### src/rtl/dsp_row_driver.sv
// Command/collect end of a 17x17 DSP MAC column: computes one row
// R = A*b + c, issuing limbs with the DSP's pipeline offsets and streaming
// S+1 17-bit result limbs extracted through the P>>17 carry path.
module dsp_row_driver #(
    parameter int S     = 4,
    parameter int ABREG = 1,
    parameter int MREG  = 1
) (
    input  logic            clock_i,
    input  logic            reset_i,
    input  logic            start_i,
    input  logic [17*S-1:0] A_i,
    input  logic [16:0]     b_i,
    input  logic [16:0]     c_i,
    output logic [16:0]     DSP_A_o,
    output logic [16:0]     DSP_B_o,
    output logic [33:0]     DSP_C_o,
    output logic            DSP_CREG_en_o,
    output logic [6:0]      DSP_OPMODE_o,
    input  logic [33:0]     DSP_P_i,
    output logic            busy_o,
    output logic            res_valid_o,
    output logic [16:0]     res_limb_o,
    output logic            res_last_o,
    output logic            done_o
);

    localparam int DSP_REG_LEVEL = 1 + ABREG + MREG;
    // OPMODE/C trail A/B by this many cycles so they meet the M stage
    localparam int CTRL_DLY = ABREG + MREG - 1;
    localparam int CW = $clog2(S + 1);
    localparam logic [CW-1:0] K_FLUSH = CW'(S);
    localparam logic [6:0] OPM_FIRST = 7'b0110101;  // P = M + C
    localparam logic [6:0] OPM_ACC   = 7'b1100101;  // P = M + P>>17
    localparam logic [6:0] OPM_FLUSH = 7'b1100000;  // P = P>>17

    typedef enum logic [1:0] {ST_IDLE, ST_ISSUE, ST_DRAIN} state_t;

    state_t          state, state_nxt;
    logic [CW-1:0]   k_q, k_nxt;
    logic [17*S-1:0] a_q;
    logic [16:0]     b_q;
    logic            capture, shift_a;
    logic            iss_v, iss_last, iss_creg;
    logic [16:0]     iss_a, iss_b;
    logic [6:0]      iss_opm;
    logic [33:0]     iss_c;
    logic [6:0]      opm_s0, opm_s1;
    logic            creg_s0, creg_s1;
    logic [33:0]     c_s0, c_s1;
    logic [DSP_REG_LEVEL:0] v_pipe, l_pipe;
    logic            unused_p_hi;

    // Upper P bits feed the DSP's own shift path only
    assign unused_p_hi = ^DSP_P_i[33:17];

    // Next-state and the issue to be presented after the coming edge;
    // issue 0 comes straight from the inputs so it appears right after accept
    always_comb begin
        state_nxt = state;
        k_nxt     = k_q;
        capture   = 1'b0;
        shift_a   = 1'b0;
        iss_v     = 1'b0;
        iss_last  = 1'b0;
        iss_creg  = 1'b0;
        iss_a     = '0;
        iss_b     = '0;
        iss_opm   = '0;
        iss_c     = '0;
        case (state)
            ST_IDLE: begin
                if (start_i) begin
                    capture   = 1'b1;
                    state_nxt = ST_ISSUE;
                    k_nxt     = '0;
                    iss_v     = 1'b1;
                    iss_a     = A_i[16:0];
                    iss_b     = b_i;
                    iss_opm   = OPM_FIRST;
                    iss_creg  = 1'b1;
                    iss_c     = {17'b0, c_i};
                end
            end
            ST_ISSUE: begin
                if (k_q == K_FLUSH) begin
                    state_nxt = ST_DRAIN;
                end else begin
                    k_nxt = k_q + CW'(1);
                    iss_v = 1'b1;
                    if (k_nxt == K_FLUSH) begin
                        iss_last = 1'b1;
                        iss_opm  = OPM_FLUSH;
                    end else begin
                        iss_a   = a_q[16:0];
                        iss_b   = b_q;
                        iss_opm = OPM_ACC;
                        shift_a = 1'b1;
                    end
                end
            end
            ST_DRAIN: begin
                if (res_last_o) state_nxt = ST_IDLE;
            end
            default: state_nxt = ST_IDLE;
        endcase
    end

    // State, issue counter and captured operands; A is kept as a shifting
    // queue of the limbs still to be issued
    always_ff @(posedge clock_i) begin
        if (reset_i) begin
            state <= ST_IDLE;
            k_q   <= '0;
            a_q   <= '0;
            b_q   <= '0;
        end else begin
            state <= state_nxt;
            k_q   <= k_nxt;
            if (capture) begin
                a_q <= {17'b0, A_i[17*S-1:17]};
                b_q <= b_i;
            end else if (shift_a) begin
                a_q <= {17'b0, a_q[17*S-1:17]};
            end
        end
    end

    // Registered A/B plus a two-deep OPMODE/C pipe for the control offset
    always_ff @(posedge clock_i) begin
        if (reset_i) begin
            DSP_A_o <= '0;
            DSP_B_o <= '0;
            opm_s0  <= '0;
            opm_s1  <= '0;
            creg_s0 <= 1'b0;
            creg_s1 <= 1'b0;
            c_s0    <= '0;
            c_s1    <= '0;
        end else begin
            DSP_A_o <= iss_a;
            DSP_B_o <= iss_b;
            opm_s0  <= iss_opm;
            opm_s1  <= opm_s0;
            creg_s0 <= iss_creg;
            creg_s1 <= creg_s0;
            c_s0    <= iss_c;
            c_s1    <= c_s0;
        end
    end

    assign DSP_OPMODE_o  = (CTRL_DLY == 0) ? opm_s0  : opm_s1;
    assign DSP_CREG_en_o = (CTRL_DLY == 0) ? creg_s0 : creg_s1;
    assign DSP_C_o       = (CTRL_DLY == 0) ? c_s0    : c_s1;

    // Valid/last tracking of issues through the DSP, then limb collection
    always_ff @(posedge clock_i) begin
        if (reset_i) begin
            v_pipe      <= '0;
            l_pipe      <= '0;
            res_valid_o <= 1'b0;
            res_limb_o  <= '0;
            res_last_o  <= 1'b0;
            done_o      <= 1'b0;
        end else begin
            v_pipe      <= {v_pipe[DSP_REG_LEVEL-1:0], iss_v};
            l_pipe      <= {l_pipe[DSP_REG_LEVEL-1:0], iss_last};
            res_valid_o <= v_pipe[DSP_REG_LEVEL];
            res_limb_o  <= v_pipe[DSP_REG_LEVEL] ? DSP_P_i[16:0] : '0;
            res_last_o  <= v_pipe[DSP_REG_LEVEL] & l_pipe[DSP_REG_LEVEL];
            done_o      <= v_pipe[DSP_REG_LEVEL] & l_pipe[DSP_REG_LEVEL];
        end
    end

    assign busy_o = (state != ST_IDLE);

endmodule

### config.mk
export PLATFORM = ihp-sg13g2
export DESIGN_NAME = dsp_row_driver
export DESIGN_NICKNAME = d
export VERILOG_FILES = /design/src/rtl/dsp_row_driver.sv
export SDC_FILE = /design/constraint.sdc
export NUM_CORES = 1
export LEC_CHECK = 0
export BUFFER_PORTS_ARGS = -buffer_cell sg13g2_buf_4
export CAP_MARGIN = 10
export CORE_ASPECT_RATIO = 0.8
export CORE_MARGIN = 24
export CORE_UTILIZATION = 47
export CTS_CLUSTER_DIAMETER = 30
export DETAILED_ROUTE_END_ITERATION = 16
export GPL_ROUTABILITY_DRIVEN = 0
export GPL_TIMING_DRIVEN = 1
export PLACE_DENSITY = 0.87
export SETUP_SLACK_MARGIN = 0.4
export SLEW_MARGIN = 20
export SYNTH_ARGS = -nofsm -noshare
export SYNTH_HDL_FRONTEND = slang
export SYNTH_SLANG_ARGS = --single-unit
### constraint.sdc
create_clock -name clock_i -period 1 [get_ports clock_i]
set_input_delay 0.3 -clock clock_i [delete_from_list [all_inputs] [get_ports clock_i]]
set_output_delay 0.3 -clock clock_i [all_outputs]
set_load 0.01 [all_outputs]
Yosys cells after proc, flatten, opt, wreduce, memory -nomap -nowiden --
Index checks and enable logic that the tools add are counted.
Operators by class: $add $sub $neg 1, eq/ne operators 8, multiplexer cells 29, bitwise operators 5, reductions and logical operators 10
Operator list (count):
- 2-to-1 mux 17 bit | 6
- 2-to-1 mux 51 bit | 2
- one-hot mux 17 bit (2 select lines) | 2
- one-hot mux 7 bit (2 select lines) | 1
- 2-to-1 mux 3 bit | 3
- != test 2 bit, second input constant | 4
- 2-to-1 mux 1 bit | 7
- 2-to-1 mux 7 bit | 1
- == test 3 bit, second input constant | 2
- 2-to-1 mux 2 bit | 3
- 2-to-1 mux 6 bit | 1
- one-hot mux 2 bit (3 select lines) | 1
- one-hot mux 3 bit (2 select lines) | 1
- AND reduction 3 bit | 2
- nonzero test 2 bit | 3
- OR reduction 3 bit | 2
- NOT 1 bit | 4
- OR reduction 2 bit | 2
- adder 3 x 1 -> 3 bit, second input constant | 1
- == test 2 x 1 -> 1 bit, second input constant | 1
- == test 2 bit, second input constant | 1
- zero test 2 bit | 1
- one-hot mux 1 bit (2 select lines) | 1
- bitwise AND 1 bit | 1
Word-level totals: register bits 218, input bits 139, output and inout port bits 97

Logic depth before layout (Yosys ltp) --
Gate-level depths: netlist of the first run.
depth in word-level cells 7, mapped depth 7

Worst setup path after synthesis of the first run --
No wires, ideal clock.
path kind reg-to-reg, start register k_q[0], end register a_q[30], data arrival time 895 ps, setup slack -33 ps, cell stages (with the launch flop) 8, buffers on the path 3, cells stage by stage dfrbpq_1 -> and2_2 -> a221oi_1 -> buf_4 -> buf_16 -> buf_16 -> a21oi_2 -> a221oi_1
Between the ends: word-level cells in the longest chain between the ends 6, elaborated cells on any way between the ends 7, those cells by class 1 x add/sub; 2 x eq/ne; 3 x mux; 1 x reduce/logical
Ends and longest elaborated chain:
- from (decl) | line 40 | logic [CW-1:0] k_q, k_nxt;
- from (signal assigned) | line 119 | k_q <= k_nxt;
- adder 3 x 1 -> 3 bit | line 89 | k_nxt = k_q + CW'(1);
- == test 3 bit | line 91 | if (k_nxt == K_FLUSH) begin
- 2-to-1 mux 1 bit | line 91
- 2-to-1 mux 1 bit (*) | line 86 | if (k_q == K_FLUSH) begin
- 2-to-1 mux 1 bit (*) | line 71 | case (state)
- nonzero test 2 bit (no source line) (*)
- to (signal assigned) | line 121 | a_q <= {17'b0, A_i[17*S-1:17]};
- to (signal assigned) | line 124 | a_q <= {17'b0, a_q[17*S-1:17]};
- to (decl) | line 41 | logic [17*S-1:0] a_q;
Mark *: on every way between the ends. The rest lies on a longest branch, timed or not. A chain may end at the register's enable or synchronous reset.

Worst setup path in the final report of the first run --
start register state[1], end register DSP_B_o[2]
Between the ends: word-level cells in the longest chain between the ends 2, elaborated cells on any way between the ends 3, those cells by class 1 x eq/ne; 1 x mux; 1 x reduce/logical
Ends and longest elaborated chain:
- from (decl) | line 39 | state_t state, state_nxt;
- from (signal assigned) | line 118 | state <= state_nxt;
- == test 2 x 1 -> 1 bit or zero test 2 bit (tied branches) | line 71
- one-hot mux 17 bit (2 select lines) (*) | line 71
- to (signal assigned) | line 142 | DSP_B_o <= iss_b;
- to (decl) | line 16 | output logic [16:0] DSP_B_o,
Marks and branches as above.

==> impl_metrics.yaml, run 1 <==
detailed_routing:
  drc: 0
  drt_pass1_iterations: 5
  vias: 7482
  totalWireLength_mm: 48.4
  viasPerCell: 6.25
  drtIter0Drc: 905
  ant_nets: 0
  routedWlPerCell_um: 40.4
worst_setup_path:
  crit_arrival_ps: 1710
  cp_slowest_cell: "a221oi_1"
  startpoint_type: "flop"
  crit_path_start: "state[1]"
  cpPeakStageDelay_ps: 230
  cp-end-kind: "flop"
  crit_fanout: 7
  required_ps: 1240
  rr_startpoint: "state[1]"
  crit_type: "reg -> reg"
  crit_chain: "buf_1 -> nand2b_2 -> a221oi_1 -> buf_8 -> buf_1 -> buf_8 -> buf_16 -> buf_16 -> nand2_2 -> a21oi_1"
  cpLargestDelayFamily: "buffers and inverters"
  path_buf_inv: 6
placement:
  portBuffers: 199
  post_dp_cell_area_sq_um: 18200
  dp_hpwl_mm: 23.8
floorplan:
  core_area_sq_um: 27700
  rows: 39
  nWellTaps: 0
  dieArea_sq_um: 47000
  pin_count: 236
  start_util_pct: 48.2
  fp.dieH_um: 199
  die_width_um: 237
worst_hold_path:
  hp-class: "in -> reg"
  min_from: "DSP_P_i[2]"
timing:
  setup_tns_ps: -37940
  setup_viol: 127
  tightestPinTransition_ps: 320
  rsz0062_at_grt: "true"
  max_freq_ghz: 0.680
  fin_ws_ps: -471
  hold_ws_ps: 73.9
  timing.final.crit_period_ps: 1470
  final.period_utilization_pct: 147
  slew_violations: 0
  hold_viol: 0
  skew_ps: 11.1
  drv_fanout: 1
  slew_headroom_pct: 87.2
clock_network:
  cts.sinks: 176
  ctsHtreeMaxLevel: 5
  cts.clk_slew.worst_paths_ps: 30
  cts_max_path_buffers: 3
  cts-root-buf: "buf_8"
  cts_buffers: 49
  cts_hold_buf: 0
  cts_tree: "done"
  clock_latency_ps: 380
grt:
  grt.overflow.total: 0
  antenna_found_initial: 0
  grt_pass1_vias: 7037
  grt_pass1_wl_mm: 58.7
  grt_usage_pct: 11.3
  grt_max_degree: 17
layout:
  final_cell_area_sq_um: 22900
  drive_gt1_share_pct: 47.2
  syn_to_final_growth_pct: 71.5
  fill_cells: 726
  antenna_cells: 0
  nets: 1323
  post-route-util_pct: 82.7
synthesis:
  syn_area_sq_um: 13400
  ys_seq_area_share_pct: 64.5
  syn_area_per_cell_sq_um: 20.0
  syn-instance-count: 669
  yosys_warnings: 1
  synth.distinct_cells: 29
  synth_seq_cells: 176
power:
  fin_total_pwr_mw: 20.6
  power_density_nw_per_um2: 900
  leakage_nw: 622
  ir_drop_uv: 21500
flow_run:
  cap_viol_max_count: 0
outcome:
  violations: "max-fanout violations, negative setup slack"
  status: "finished with violations"
==> path summary, 6_finish.rpt <==
path / endpoint / slack [ps] / cells past startpoint
setup / recovery: DSP_B_o[2] / -470 / 10
hold reg to reg: DSP_C_o[10] / 260 / 1
hold / removal: res_limb_o[2] / 70 / 2
setup reg to reg: DSP_B_o[2] / -470 / 10
==> cells in the mapped netlist <==
cell      number  area share (%)
dfrbpq_1     176              64
a21oi_1       77             5.2
nand2_1       69             3.7
buf_1         47             2.6
and2_1        46             3.1
nor2_1        44             2.4
nor2b_1       37             2.5
inv_1         20            0.81
a22oi_1       19             1.5
a221oi_1      18             2.0
nand2b_1      18             1.2
nand3b_1      18             1.7
nor3_1        18             1.2
buf_8         12             2.1
buf_2         11            0.75
nor4_2        10             1.6
nor4_1         7            0.57
a21oi_2        4            0.43
buf_4          4            0.43
or2_1          3            0.20
buf_16         2            0.68
o21ai_1        2            0.14
and2_2         1           0.081
and3_1         1           0.095
nand2b_2       1            0.11
nand3_1        1           0.068
nor2_2         1           0.081
tiehi          1           0.054
tielo          1           0.054
==> repair_timing <==
| item | 4_1_cts | 5_1_grt |
|---|---|---|
| pin swaps | 75 | 45 |
| setup buffers | 28 | 11 |
| resized for setup | 286 | 75 |
| endpoints found under the setup margin | 235 | 230 |
==> cell families after synthesis <==
group / after synthesis / share of synthesized area, %
AOI/OAI and AO/OA: 120 / 9.29
DFF: 176 / 64.5
buffers and inverters: 96 / 7.34
other: 2 / 0.109
and+or+nand+nor: 275 / 18.8
==> metrics by stage <==
step	worst slack (ps)	instances
global route	-555	1198
CTS	-212	1187
detailed placement	-188	1094
floorplan	-22.3	862
finish	-471	1198
global placement	-146	1093
==> layout make-up <==
class,count,area [sq um],share of cell area (%)
multi-input combinational,395,4430,19.3
clock inverter,16,87.1,0.380
sequential,176,8730,38.0
inverter,20,114,0.498
timing repair buffer,347,6660,29.0
tie,195,1420,6.17
clock buffer,49,1500,6.56
==> flip-flops by register name (all words and copies together), names as in the netlist, 2 cells and up <==
name	flops
v_pipe	4
DSP_B_o	17
a_q	51
state	2
DSP_A_o	17
k_q	3
res_limb_o	17
l_pipe	4
c_s0	17
DSP_OPMODE_o	3
b_q	17
opm_s0	3
DSP_C_o	17
==> per-layer routing <==
metal,track usage (%),part of all wire (%),wire (um),up-vias
Metal1,-,-,-,3217
Metal5,0,0.27,129,-
Metal2,32.0,55,26400,3643
Metal3,14.5,34,16200,606
Metal4,0.866,12,5590,16
==> worst register-to-register path: stages (launching register included) <==
cell	delay, ps
dfrbpq_2	200
buf_1	90
nand2b_2	130
a221oi_1	230
buf_8	190
buf_1	110
buf_8	80
buf_16	70
buf_16	70
nand2_2	60
a21oi_1	110
==> cells in the final DEF, fill, tap and decap left out, drive strengths merged, types with 19 or more instances in the layout <==
cell	instances
buf	396
a21oi	81
nand2	69
a22oi	19
nor2	45
tielo	19
tiehi	176
and2	47
inv	36
dfrbpq	176
nor2b	37
nand2b	19
==> power breakdown <==
part           internal (mW)  switching (mW)
Clock                   4.80            2.60
Combinational           1.69            1.26
Sequential              10.1           0.206
Total                   16.6            4.06
(Power assumes the default switching activity.)
==> inputs of run 2 (changes only) <==
- CAP_MARGIN: 10 -> default
- HOLD_SLACK_MARGIN: default -> 0.15
==> run 2 against run 1 <==
  * The run still ends with max-fanout violations, negative setup slack unresolved
  * Via count increased by 7.3%
  * Non-clock buffer count increased by 60
  * First-iteration DRC count decreased by 6.6%
  * Critical path type unchanged
  * Largest power group unchanged
  * Highest routed layer unchanged
==> impl_metrics.yaml, run 2 (synthesis gave the netlist of run 1 again) <==
detailed_routing:
  wl_metal4_mm: 6.44
  routedWlPerCell_um: 42.6
  metal2_length_mm: 28.5
  totalWireLength_mm: 53.6
  wl_metal3_mm: 18.6
  ant_nets: 0
  vias: 8026
  top_layer_used: "Metal5"
  viasPerCell: 6.38
  drtIter0Drc: 845
  drt_pass1_iterations: 4
  drc: 0
layout:
  antenna_cells: 0
  layout_commonest_cell: "tiehi"
  syn_to_final_growth_pct: 80.3
  largest_reg_flops: 51
  fill_cells: 556
  final-seq-area_sq_um: 8750
  final_cell_area_sq_um: 24100
  layout.cells.non_filler: 1258
  multi_input_area_sq_um: 4530
  nets: 1383
  largest_register: "a_q"
  drive_gt1_share_pct: 48.6
  final_cell_mix: "tiehi, buf_8, buf_4"
worst_hold_path:
  min_from: "A_i[56]"
  hp-class: "in -> reg"
worst_setup_path:
  endpoint: "a_q[19]"
  r2r-end: "a_q[19]"
  crit_arrival_ps: 1550
  crit_fanout: 6
  r2r_setup_slack_ps: -350
  reg2reg_depth: 8
  crit_type: "reg -> reg"
  startpoint_type: "flop"
  rr_startpoint: "state[1]"
  cp-end-kind: "flop"
  required_ps: 1200
  crit_path_start: "state[1]"
floorplan:
  die_width_um: 237
  dieArea_sq_um: 47000
  core_area_sq_um: 27700
  fp.dieH_um: 199
  pin_count: 236
  start_util_pct: 48.2
  rows: 39
  nWellTaps: 0
flow_run:
  cap_viol_max_count: 0
timing:
  timing.final.crit_period_ps: 1350
  slew_violations: 0
  final.period_utilization_pct: 135
  slew_headroom_pct: 89.0
  max_freq_ghz: 0.740
  hold_viol: 0
  tightestPinTransition_ps: 277
  drv_fanout: 1
  hold_ws_ps: 109
  skew_ps: 6.22
  setup_viol: 128
  rsz0062_at_grt: "true"
  fin_ws_ps: -351
grt:
  grt_pass1_vias: 7493
  grt_max_degree: 17
  grt_usage_pct: 12.7
  antenna_found_initial: 0
  grt.overflow.total: 0
  grt_pass1_wl_mm: 65.3
clock_network:
  cts_buffers: 49
  ctsHtreeMaxLevel: 5
  cts_max_path_buffers: 3
  cts_tree: "done"
  cts-root-buf: "buf_8"
  cts.clk_slew.worst_paths_ps: 30
  clock_latency_ps: 380
  cts.sinks: 176
power:
  ir_drop_uv: 18000
  leakage_nw: 595
  fin_total_pwr_mw: 21.0
  power_density_nw_per_um2: 873
placement:
  post_dp_cell_area_sq_um: 18200
  dp_hpwl_mm: 23.8
  placedCellCount: 1094
  portBuffers: 199
outcome:
  status: "finished with violations"
  violations: "max-fanout violations, negative setup slack"
run 2: changes by cell type in the layout (fill, tap and decap cells not counted), sizes merged:
cell / delta
buf: +7
dlygate4sd3: +53
run 2: per-stage QoR:
step | setup slack [ps] | utilization (%) | TNS (ps)
finish | -351 | 86.9 | -33160
global route | -376 | 86.9 | -37910
CTS | -212 | 83.7 | -15010
detailed placement | -188 | 65.7 | -10720
global placement | -146 | 65.6 | -7620
floorplan | -22.3 | - | -159
run 2: worst min-delay path by stage:
stage,cells after the start,slack [ps],end
2_1_floorplan,1,240,DSP_C_o[0]
3_3_place_gp,1,250,DSP_C_o[13]
3_5_place_dp,1,250,DSP_C_o[16]
4_1_cts,3,80,DSP_B_o[13]
5_1_grt,3,90,a_q[26]
6_report,3,110,a_q[39]
run 2: routing by layer:
metal | global-route usage, % | vias to the layer above
Metal5 | 0 | -
Metal2 | 36.2 | 3954
Metal4 | 1.52 | 15
Metal1 | - | 3335
Metal3 | 15.6 | 722
run 2: final cells by class:
type / instances / share of cell area, %
clock buffers: 49 / 6.24
clock inverters: 16 / 0.361
inverters: 20 / 0.474
multi-input cells: 395 / 18.8
flip-flops and latches: 176 / 36.3
tie cells: 195 / 5.87
repair buffers: 407 / 32.0
run 2: what timing repair did:
action | CTS | global route
resized for setup | 286 | 126
hold buffers | 50 | 3
setup buffers | 28 | 18
pin swaps | 75 | 52
endpoints found under the hold margin | 132 | 73
setup endpoints to repair | 235 | 227
run 2: critical path, cell delays in order, from the launching register on:
cell	delay, ps
dfrbpq_2	200
buf_2	80
nand2b_2	120
a221oi_1	160
buf_8	160
buf_16	90
buf_16	70
a21oi_2	70
a221oi_1	230
run 2: power by group:
| group | switching [mW] | total [mW] | internal [mW] |
|---|---|---|---|
| sequential | 0.224 | 10.3 | 10.1 |
| clock | 2.71 | 7.51 | 4.80 |
| combinational | 1.37 | 3.22 | 1.85 |
| total | 4.30 | 21.0 | 16.7 |
==> inputs of run 3 (changes only) <==
- PLACE_DENSITY: 0.87 -> 0.82
==> run 3 against run 2 <==
  * The flow still finishes with violations (max-fanout violations, negative setup slack)
  * Non-clock buffer count up 8
  * Largest power group unchanged
  * Clock-buffer cell count unchanged
  * Critical path depth unchanged
==> impl_metrics.yaml, run 3 (synthesis gave the netlist of run 1 again) <==
layout:
  final_cell_mix: "tiehi, buf_8, buf_4"
  syn_to_final_growth_pct: 73.4
  post-route-util_pct: 83.6
  largest_register: "a_q"
  layout_commonest_cell: "tiehi"
  largest_reg_flops: 51
  drive_gt1_share_pct: 40.8
  nets: 1391
  layout.cells.non_filler: 1266
  final_cell_area_sq_um: 23200
  antenna_cells: 0
clock_network:
  clock_latency_ps: 380
  cts_max_path_buffers: 3
  cts.sinks: 176
  cts.clk_slew.worst_paths_ps: 30
  cts_buffers: 49
  cts-root-buf: "buf_8"
  ctsHtreeMaxLevel: 5
  cts_tree: "done"
grt:
  grt_max_degree: 17
  grt_pass1_vias: 6797
  grt_pass1_wl_mm: 53.8
  antenna_found_initial: 0
  grt_usage_pct: 10.4
  grt.overflow.total: 0
power:
  leakage_nw: 593
  fin_total_pwr_mw: 20.3
  power_density_nw_per_um2: 873
  ir_drop_uv: 30000
placement:
  placedCellCount: 1098
  post_dp_cell_area_sq_um: 18300
  portBuffers: 199
  place_ws_ps: -248
  dp_hpwl_mm: 22.9
timing:
  rsz0062_at_grt: "true"
  fin_ws_ps: -383
  tightestPinTransition_ps: 251
  drv_fanout: 1
  setup_tns_ps: -26240
  hold_ws_ps: 102
  skew_ps: 15.7
  max_freq_ghz: 0.723
  slew_violations: 0
  hold_viol: 0
  final.period_utilization_pct: 138
  setup_viol: 125
  slew_headroom_pct: 90.0
  timing.final.crit_period_ps: 1380
flow_run:
  cap_viol_max_count: 0
detailed_routing:
  drt_pass1_iterations: 5
  ant_nets: 0
  drtIter0Drc: 517
  drc: 0
  totalWireLength_mm: 43.0
  viasPerCell: 5.50
  routedWlPerCell_um: 34.0
  vias: 6969
outcome:
  status: "finished with violations"
  violations: "max-fanout violations, negative setup slack"
worst_setup_path:
  crit_arrival_ps: 1600
  required_ps: 1220
  crit_chain: "and2_2 -> a221oi_1 -> buf_4 -> buf_2 -> buf_8 -> buf_8 -> nor3_1 -> nor4_2"
  startpoint_type: "flop"
  cpPeakStageDelay_ps: 230
  cp_slowest_cell: "buf_4"
  crit_path_frequent_cell: "buf_8"
  crit_fanout: 7
  crit_type: "reg -> reg"
  cp-end-kind: "flop"
floorplan:
  core_area_sq_um: 27700
  rows: 39
  start_util_pct: 48.2
  pin_count: 236
  die_width_um: 237
  dieArea_sq_um: 47000
  nWellTaps: 0
  fp.dieH_um: 199
worst_hold_path:
  hp-class: "in -> reg"
-- run 3: worst max-delay path: cells and delay by family, from the launching register on --
kind / cells / cell delay (ps)
flops: 1 / 200
buf+inv: 4 / 520
simple gates: 3 / 310
compound gates: 1 / 210
-- run 3: cell type report --
cell class	instances	area, sq um
fillers	769	4550
multi-input cells	395	4240
clock inverters	16	87.1
inverters	20	114
repair buffers	415	7100
clock buffers	49	1500
tie cells	195	1420
flip-flops and latches	176	8730
-- run 3: power breakdown --
group | total (mW) | switching, mW | internal (mW)
registers | 10.3 | 0.189 | 10.1
logic | 2.69 | 1.12 | 1.57
clock network | 7.29 | 2.49 | 4.80
total | 20.3 | 3.80 | 16.5
-- run 3: per-layer routing --
metal   wire [um]  GRT usage, %  share of wire [%]  up-vias
Metal5         35             0              0.081        -
Metal4       3150         0.401                7.3        5
Metal3      14800          13.2                 34      343
Metal2      25000          29.7                 58     3270
Metal1          -             -                  -     3351
-- run 3: path summary, 6_finish.rpt --
path             start   endpoint  slack, ps  cells after the start
min            A_i[35]    a_q[18]        100                      3
max reg2reg     k_q[1]    a_q[13]       -380                      8
max             k_q[1]    a_q[13]       -380                      8
min reg2reg  v_pipe[0]  v_pipe[1]        250                      1
-- run 3: timing repair --
action	CTS	global route
hold buffers	59	3
setup buffers	29	12
resized for setup	201	89
setup endpoints to repair	226	231
hold endpoints to repair	135	63
pin swaps	47	46
